File: src/rtl/uart_rx_fifo.sv
// Receive byte buffer behind the UART receiver: edge-captures each completed byte
// into a circular FIFO and presents it through a first-word-fall-through valid/ready port.
module uart_rx_fifo #(
   parameter int DATA_WIDTH = 8,
   parameter int DEPTH      = 16
) (
   input  logic                     clk,
   input  logic                     rst,
   input  logic [DATA_WIDTH-1:0]    rx_byte,
   input  logic                     rx_done,
   output logic [DATA_WIDTH-1:0]    rd_data,
   output logic                     rd_valid,
   input  logic                     rd_ready,
   output logic [$clog2(DEPTH):0]   count,
   output logic                     full,
   output logic                     empty,
   output logic                     overflow,
   input  logic                     overflow_clr
);

   localparam int PTR_W = $clog2(DEPTH);
   localparam logic [PTR_W:0] CNT_MAX = (PTR_W+1)'(DEPTH);

   logic [DATA_WIDTH-1:0] mem_q [DEPTH];

   logic [PTR_W-1:0] wr_ptr_q, wr_ptr_d;
   logic [PTR_W-1:0] rd_ptr_q, rd_ptr_d;
   logic [PTR_W:0]   count_q,  count_d;
   logic             overflow_q, overflow_d;
   logic             rx_done_q;

   logic push, pop, wr_en, drop;

   // Count carries one extra bit so DEPTH entries is distinct from zero entries.
   assign full     = (count_q == CNT_MAX);
   assign empty    = (count_q == '0);
   assign rd_valid = ~empty;
   assign rd_data  = mem_q[rd_ptr_q];
   assign count    = count_q;
   assign overflow = overflow_q;

   assign push  = rx_done & ~rx_done_q;
   assign pop   = rd_valid & rd_ready;
   assign wr_en = push & (~full | pop);
   assign drop  = push & full & ~pop;

   always_comb begin
      wr_ptr_d   = wr_ptr_q;
      rd_ptr_d   = rd_ptr_q;
      count_d    = count_q;
      overflow_d = overflow_q;
      if (wr_en) wr_ptr_d = wr_ptr_q + PTR_W'(1);
      if (pop)   rd_ptr_d = rd_ptr_q + PTR_W'(1);
      case ({wr_en, pop})
         2'b10:   count_d = count_q + (PTR_W+1)'(1);
         2'b01:   count_d = count_q - (PTR_W+1)'(1);
         default: count_d = count_q;
      endcase
      // A drop in the same cycle as a clear keeps the flag set.
      if (drop)              overflow_d = 1'b1;
      else if (overflow_clr) overflow_d = 1'b0;
   end

   always_ff @(posedge clk) begin
      if (rst) begin
         wr_ptr_q   <= '0;
         rd_ptr_q   <= '0;
         count_q    <= '0;
         overflow_q <= 1'b0;
         rx_done_q  <= 1'b0;
      end else begin
         wr_ptr_q   <= wr_ptr_d;
         rd_ptr_q   <= rd_ptr_d;
         count_q    <= count_d;
         overflow_q <= overflow_d;
         rx_done_q  <= rx_done;
      end
   end

   always_ff @(posedge clk) begin
      if (wr_en && !rst) mem_q[wr_ptr_q] <= rx_byte;
   end

endmodule
File: config.mk
export PLATFORM = ihp-sg13g2
export DESIGN_NAME = uart_rx_fifo
export DESIGN_NICKNAME = d
export VERILOG_FILES = /design/src/rtl/uart_rx_fifo.sv
export SDC_FILE = /design/constraint.sdc
export NUM_CORES = 1
export LEC_CHECK = 0
export BUFFER_PORTS_ARGS = -buffer_cell sg13g2_buf_4
export CAP_MARGIN = 10
export CORE_AREA = 18 18 194 154
export DETAILED_ROUTE_END_ITERATION = 7
export DIE_AREA = 0 0 212 172
export HOLD_SLACK_MARGIN = 0.12
export PLACE_DENSITY = 0.85
export RECOVER_POWER = 100
export SYNTH_ARGS = -nofsm -noshare
export SYNTH_HDL_FRONTEND = slang
export SYNTH_SLANG_ARGS = --single-unit
File: constraint.sdc
create_clock -name clk -period 2.9 [get_ports clk]
set_input_delay 0.725 -clock clk [delete_from_list [all_inputs] [get_ports clk]]
set_output_delay 0.725 -clock clk [all_outputs]
set_load 0.02 [all_outputs]
==> flow_metrics.tcl, run 1 <==
set metrics [dict create \
    status "complete, but fails checks" \
    failed_checks "max-fanout violations" \
    core-area_um2 23200 \
    switching_share_pct 19.0 \
    maxCapViolCount 0 \
    drtAntennaViolNets 0 \
    worst_pin_slew_ns 0.508 \
    path_buf_inv 4 \
    tap_cells 0 \
    layout_common_cells "147 x dfrbpq_1, 147 x tiehi, 129 x mux2_1" \
    power.net_switching_mw 1.19 \
    cts.repair.resized 0 \
    drt-initial-drc-count 233 \
    rsz0062_at_grt "no" \
    max-vdd-ir-drop_v 0.00415 \
    fin_worst_skew_ns 0.00767 \
    crit_arrival_ns 1.92 \
    htree_levels 5 \
    drc 0 \
    ios 30 \
    cp_slowest_cell "buf_1" \
    final_hold_viol_count 0 \
    grt_max_degree 17 \
    share_comb_of_total_power_pct 12.6 \
    min_period_over_period_pct 91.1 \
    clkTransAtPathRegs_ns 0.02 \
    tritoncts.num_buffers 49 \
    synth_flop_cell "dfrbpq_1" \
    antennaDiodeCount 0 \
    cp-start-kind "flip-flop" \
    holdWs_ns 0.316 \
    critical_path.cell_chain "buf_2, buf_2, buf_1, mux4_1, a22oi_1, nand2_1, buf_1" \
    hp-class "reg -> reg" \
    metal2_length_mm 11.7 \
    setup_ws_ns 0.258 \
    slew_viol_final 0 \
    die_w_um 212 \
    drv_fanout 1 \
    multi_input_area_um2 4710 \
    slowest_delay_ns 0.26 \
    postRouteWirelength_mm 21.5 \
    post-cts-setup-buffer-count 0 \
    critical_path_class "reg -> out" \
    antenna_found_initial 0 \
    power.density_nw_per_um2 413 \
    synth_cells 485 \
    drive_above_1_share_pct 8.83 \
    wl_per_cell_um 30.6 \
    netlist_area_um2 12600 \
    synth.avg_cell_area_um2 26.0 \
    portBuffers 29 \
    tritoncts "built" \
    yosysWarnings 1 \
    area_growth_pct 19.7 \
    dieArea_um2 36500 \
    regArea_um2 7200 \
    path_delay_family "buffers and inverters" \
    finalSetupViolCount 0 \
    place.gp.congestion 0.448 \
    max-slew-margin-rel_pct 79.8 \
    fill_cells 1017 \
    cp_max_fo 8 \
    p_leak_nw 619 \
    routed-wl-metal4_um 365 \
    final_util_pct 65.0 \
    cts_sinks 147 \
    drt-vias-per-instance 6.04 \
    nNetsFinal 704 \
    clk_latency_ns 0.37 \
    fmax_mhz 379 \
    gr-total-overflow 0 \
    clkPwrFrac_pct 37.9 \
    grtUsageTotal_pct 8.25 \
    dp.final_hpwl_mm 14.4 \
    finalCriticalPeriod_ns 2.64 \
    required_ns 2.17 \
    postCtsHoldBufs 0 \
    tns_ns 0 \
    initial_core_util_pct 54.3 \
    pre_cts_ws_ns 0.707 \
    cts.path.max_buffers 3 \
    route.metal3.wl_mm 9.37 \
    root_buffer "buf_8" \
    dr_total_vias 4241 \
    synth_seq_cells 147 \
    dr.pass1.iters 4 \
    p_int_mw 5.05 \
    fp.dieH_um 172 \
    seqPwrFrac_pct 49.5 \
    grt_first_pass_wirelength_mm 33.8 \
    ys_types 34 \
    grt_pass1_vias 4617 \
    seq_area_frac_synth_pct 57.1 \
    rows 35 \
    cp-end-kind "output pin" \
]
-- through the flow --
stage	instances	power [mW]	cell area, um2
final	702	6.24	15100
after global routing	702	6.42	15100
after CTS	702	6.31	15300
after detailed placement	640	3.94	13700
after global placement	640	3.91	13700
after floorplan	631	3.69	13700
-- final timing paths --
kind | startpoint | to | slack, ns | cells after the start
max | flip-flop | rd_data[3] | 0.26 | 7
min | overflow | overflow | 0.32 | 2
max reg2reg | count[1] | mem_q[14][6] | 1.05 | 6
min reg2reg | overflow | overflow | 0.32 | 2
-- routing by layer --
metal,GRT usage (%),share of wire (%)
Metal3,13.0,44
Metal4,0.0750,1.7
Metal2,21.0,54
Metal5,0,0.24
-- registers in the layout (all words and copies together), names as in the netlist, named ones only --
signal     flops
count          5
mem_q        128
overflow       1
rd_ptr_q       4
rx_done_q      1
wr_ptr_q       4
-- area by class of cell --
| class | instances | area share (%) |
|---|---|---|
| flip-flops and latches | 147 | 47.7 |
| multi-input cells | 279 | 31.2 |
| repair buffers | 61 | 3.48 |
| inverters | 6 | 0.216 |
| tie cells | 147 | 7.06 |
| clock inverters | 13 | 0.468 |
| clock buffers | 49 | 9.96 |
-- cells in the mapped netlist (4+ instances only) --
cell type | number | share of area (%)
dfrbpq_1 | 147 | 57
mux2_1 | 129 | 19
mux4_1 | 32 | 9.7
buf_1 | 28 | 1.6
nor2_1 | 20 | 1.2
nand2_1 | 18 | 1.0
a22oi_1 | 17 | 1.5
buf_4 | 11 | 1.3
buf_8 | 9 | 1.7
xnor2_1 | 8 | 0.92
inv_1 | 6 | 0.26
nand2_2 | 6 | 0.52
nor2b_1 | 6 | 0.43
nor3_1 | 5 | 0.36
a21oi_1 | 4 | 0.29
buf_2 | 4 | 0.29
nor4_1 | 4 | 0.35
xor2_1 | 4 | 0.46
-- power groups by stage --
stage / clock network (mW) / registers, mW / logic [mW]
global placement: 0 / 3.10 / 0.814
CTS: 2.37 / 3.09 / 0.852
finish: 2.37 / 3.09 / 0.784
global route: 2.48 / 3.10 / 0.840
floorplan: 0 / 3.07 / 0.614
detailed placement: 0 / 3.11 / 0.836
-- worst register-to-register path: cells and delay by family, from the launching register on --
family / cells / stage delay [ns]
buffers and inverters: 1 / 0.23
flip-flops: 1 / 0.23
multiplexers: 1 / 0.24
AND/OR/NAND/NOR: 4 / 1.03
-- cells by family (layout without fill, tap and decap cells) --
logic type                count (synthesis)  in the layout  share of synthesized area (%)
AOI/OAI and AO/OA                        25             25                           2.11
xor gates and xnor gates                 12             12                           1.38
buffers and inverters                    58            129                           5.11
DFF                                     147            147                           57.1
muxes                                   161            161                           28.2
other                                     1            147                         0.0575
and+or+nand+nor                          81             81                           6.05
(Power assumes the default switching activity.)
==> inputs of run 2 (changes only) <==
CTS_CLUSTER_SIZE = 8   (was default)
clock period = 3 ns   (was 2.9 ns; I/O delays follow)
==> run 2 against run 1 <==
  * Cell count is 0.14% higher
  * Via count is 1.9% higher
  * Combinational power is 5.0% lower
  * Clock power is 3% lower
  * Critical path type unchanged
  * Non-clock buffer count is 1 higher
  * Critical endpoint unchanged
  * The flow still finishes with violations (max-fanout violations)
==> flow_metrics.tcl, run 2 (synthesis gave the netlist of run 1 again) <==
set metrics [dict create \
    metal2_usage_pct 21.6 \
    drv_fanout 1 \
    rsz0062_at_grt "no" \
    rows 35 \
    final_hold_viol_count 0 \
    gr-total-overflow 0 \
    finalSetupViolCount 0 \
    routed-wl-metal4_um 511 \
    finalNonFillerCells 703 \
    drt-vias-per-instance 6.15 \
    nNetsFinal 705 \
    finalCriticalPeriod_ns 2.62 \
    tap_cells 0 \
    power_mw 6.02 \
    tritoncts.num_buffers 49 \
    crit_arrival_ns 1.87 \
    die_w_um 212 \
    use_metal4_pct 0.163 \
    drive_above_1_share_pct 8.82 \
    dieArea_um2 36500 \
    grt_first_pass_wirelength_mm 34.1 \
    wl_per_cell_um 31.0 \
    max-vdd-ir-drop_v 0.00289 \
    fp.dieH_um 172 \
    pre_cts_ws_ns 0.806 \
    holdWs_ns 0.312 \
    dr.pass1.iters 4 \
    dr_total_vias 4323 \
    drt-initial-drc-count 196 \
    placedInstanceArea_um2 13700 \
    top_register "mem_q" \
    use_metal3_pct 12.6 \
    antennaDiodeCount 0 \
    ios 30 \
    core-area_um2 23200 \
    clkTransAtPathRegs_ns 0.03 \
    max-slew-margin-rel_pct 79.7 \
    tns_ns 0 \
    critical_path_class "reg -> out" \
    grtUsageTotal_pct 8.28 \
    tritoncts "built" \
    postCtsHoldBufs 0 \
    slew_viol_final 0 \
    final_util_pct 65.0 \
    route.metal3.wl_mm 9.25 \
    drc 0 \
    fmax_mhz 382 \
    required_ns 2.25 \
    final_area_um2 15100 \
    grt_max_degree 17 \
    layout_common_cells "147 x dfrbpq_1, 147 x tiehi, 129 x mux2_1" \
    cts.path.max_buffers 3 \
    clk_latency_ns 0.36 \
    portBuffers 29 \
    cts_sinks 147 \
    min_period_over_period_pct 87.2 \
    failed_checks "max-fanout violations" \
    grt_pass1_vias 4680 \
    postRouteWirelength_mm 21.8 \
    worst_pin_slew_ns 0.508 \
    setup_ws_ns 0.384 \
    placedCellCount 641 \
    largest_reg_flops 128 \
    power.density_nw_per_um2 399 \
    cp-end-kind "output pin" \
    busiest_layer "Metal2" \
    drtAntennaViolNets 0 \
    htree_levels 5 \
    status "complete, but fails checks" \
    area_growth_pct 19.8 \
    metal2_length_mm 12.0 \
    cp-start-kind "flip-flop" \
    cts.repair.resized 0 \
    initial_core_util_pct 54.3 \
    p_leak_nw 629 \
    place.gp.congestion 0.446 \
    hp-class "reg -> reg" \
    antenna_found_initial 0 \
    post-cts-setup-buffer-count 0 \
    root_buffer "buf_8" \
    dp.final_hpwl_mm 14.9 \
    cp_max_fo 8 \
    fin_worst_skew_ns 0.00472 \
    maxCapViolCount 0 \
]
==> run 2: changes by cell type in the layout (fill, tap and decap cells not counted), sizes merged <==
| cell | change |
|---|---|
| buf | +1 |
==> run 2: report_power, final <==
group	switching [mW]	internal [mW]	total (mW)
clock network	0.700	1.59	2.29
logic	0.351	0.394	0.745
registers	0.0928	2.89	2.99
==> run 2: critical path, cell delays in order, from the launching register on <==
cell,delay (ns)
dfrbpq_1,0.39
buf_1,0.30
buf_1,0.27
mux4_1,0.19
a22oi_1,0.13
nand2_1,0.09
buf_1,0.13
==> run 2: routing by layer <==
metal,vias to the layer above,share of wire (%)
Metal5,-,0.092
Metal4,2,2.3
Metal3,79,42
Metal2,2051,55
Metal1,2191,-
==> run 2: cell type report <==
type | instances | area [um2]
Inverter | 6 | 32.7
Clock buffer | 49 | 1500
Fill cell | 983 | 8130
Multi-Input combinational cell | 279 | 4710
Timing Repair Buffer | 62 | 528
Tie cell | 147 | 1070
Sequential cell | 147 | 7200
Clock inverter | 13 | 70.8
==> run 2: worst paths after layout <==
check | endpoint | depth (start not counted) | start | slack (ns)
worst max-delay path | rd_data[3] | 6 | flip-flop | 0.38
worst min-delay path | mem_q[15][3] | 1 | mem_q[15][3] | 0.31
worst min register to register | mem_q[15][3] | 1 | mem_q[15][3] | 0.31
worst max register to register | mem_q[7][1] | 6 | count[2] | 1.07
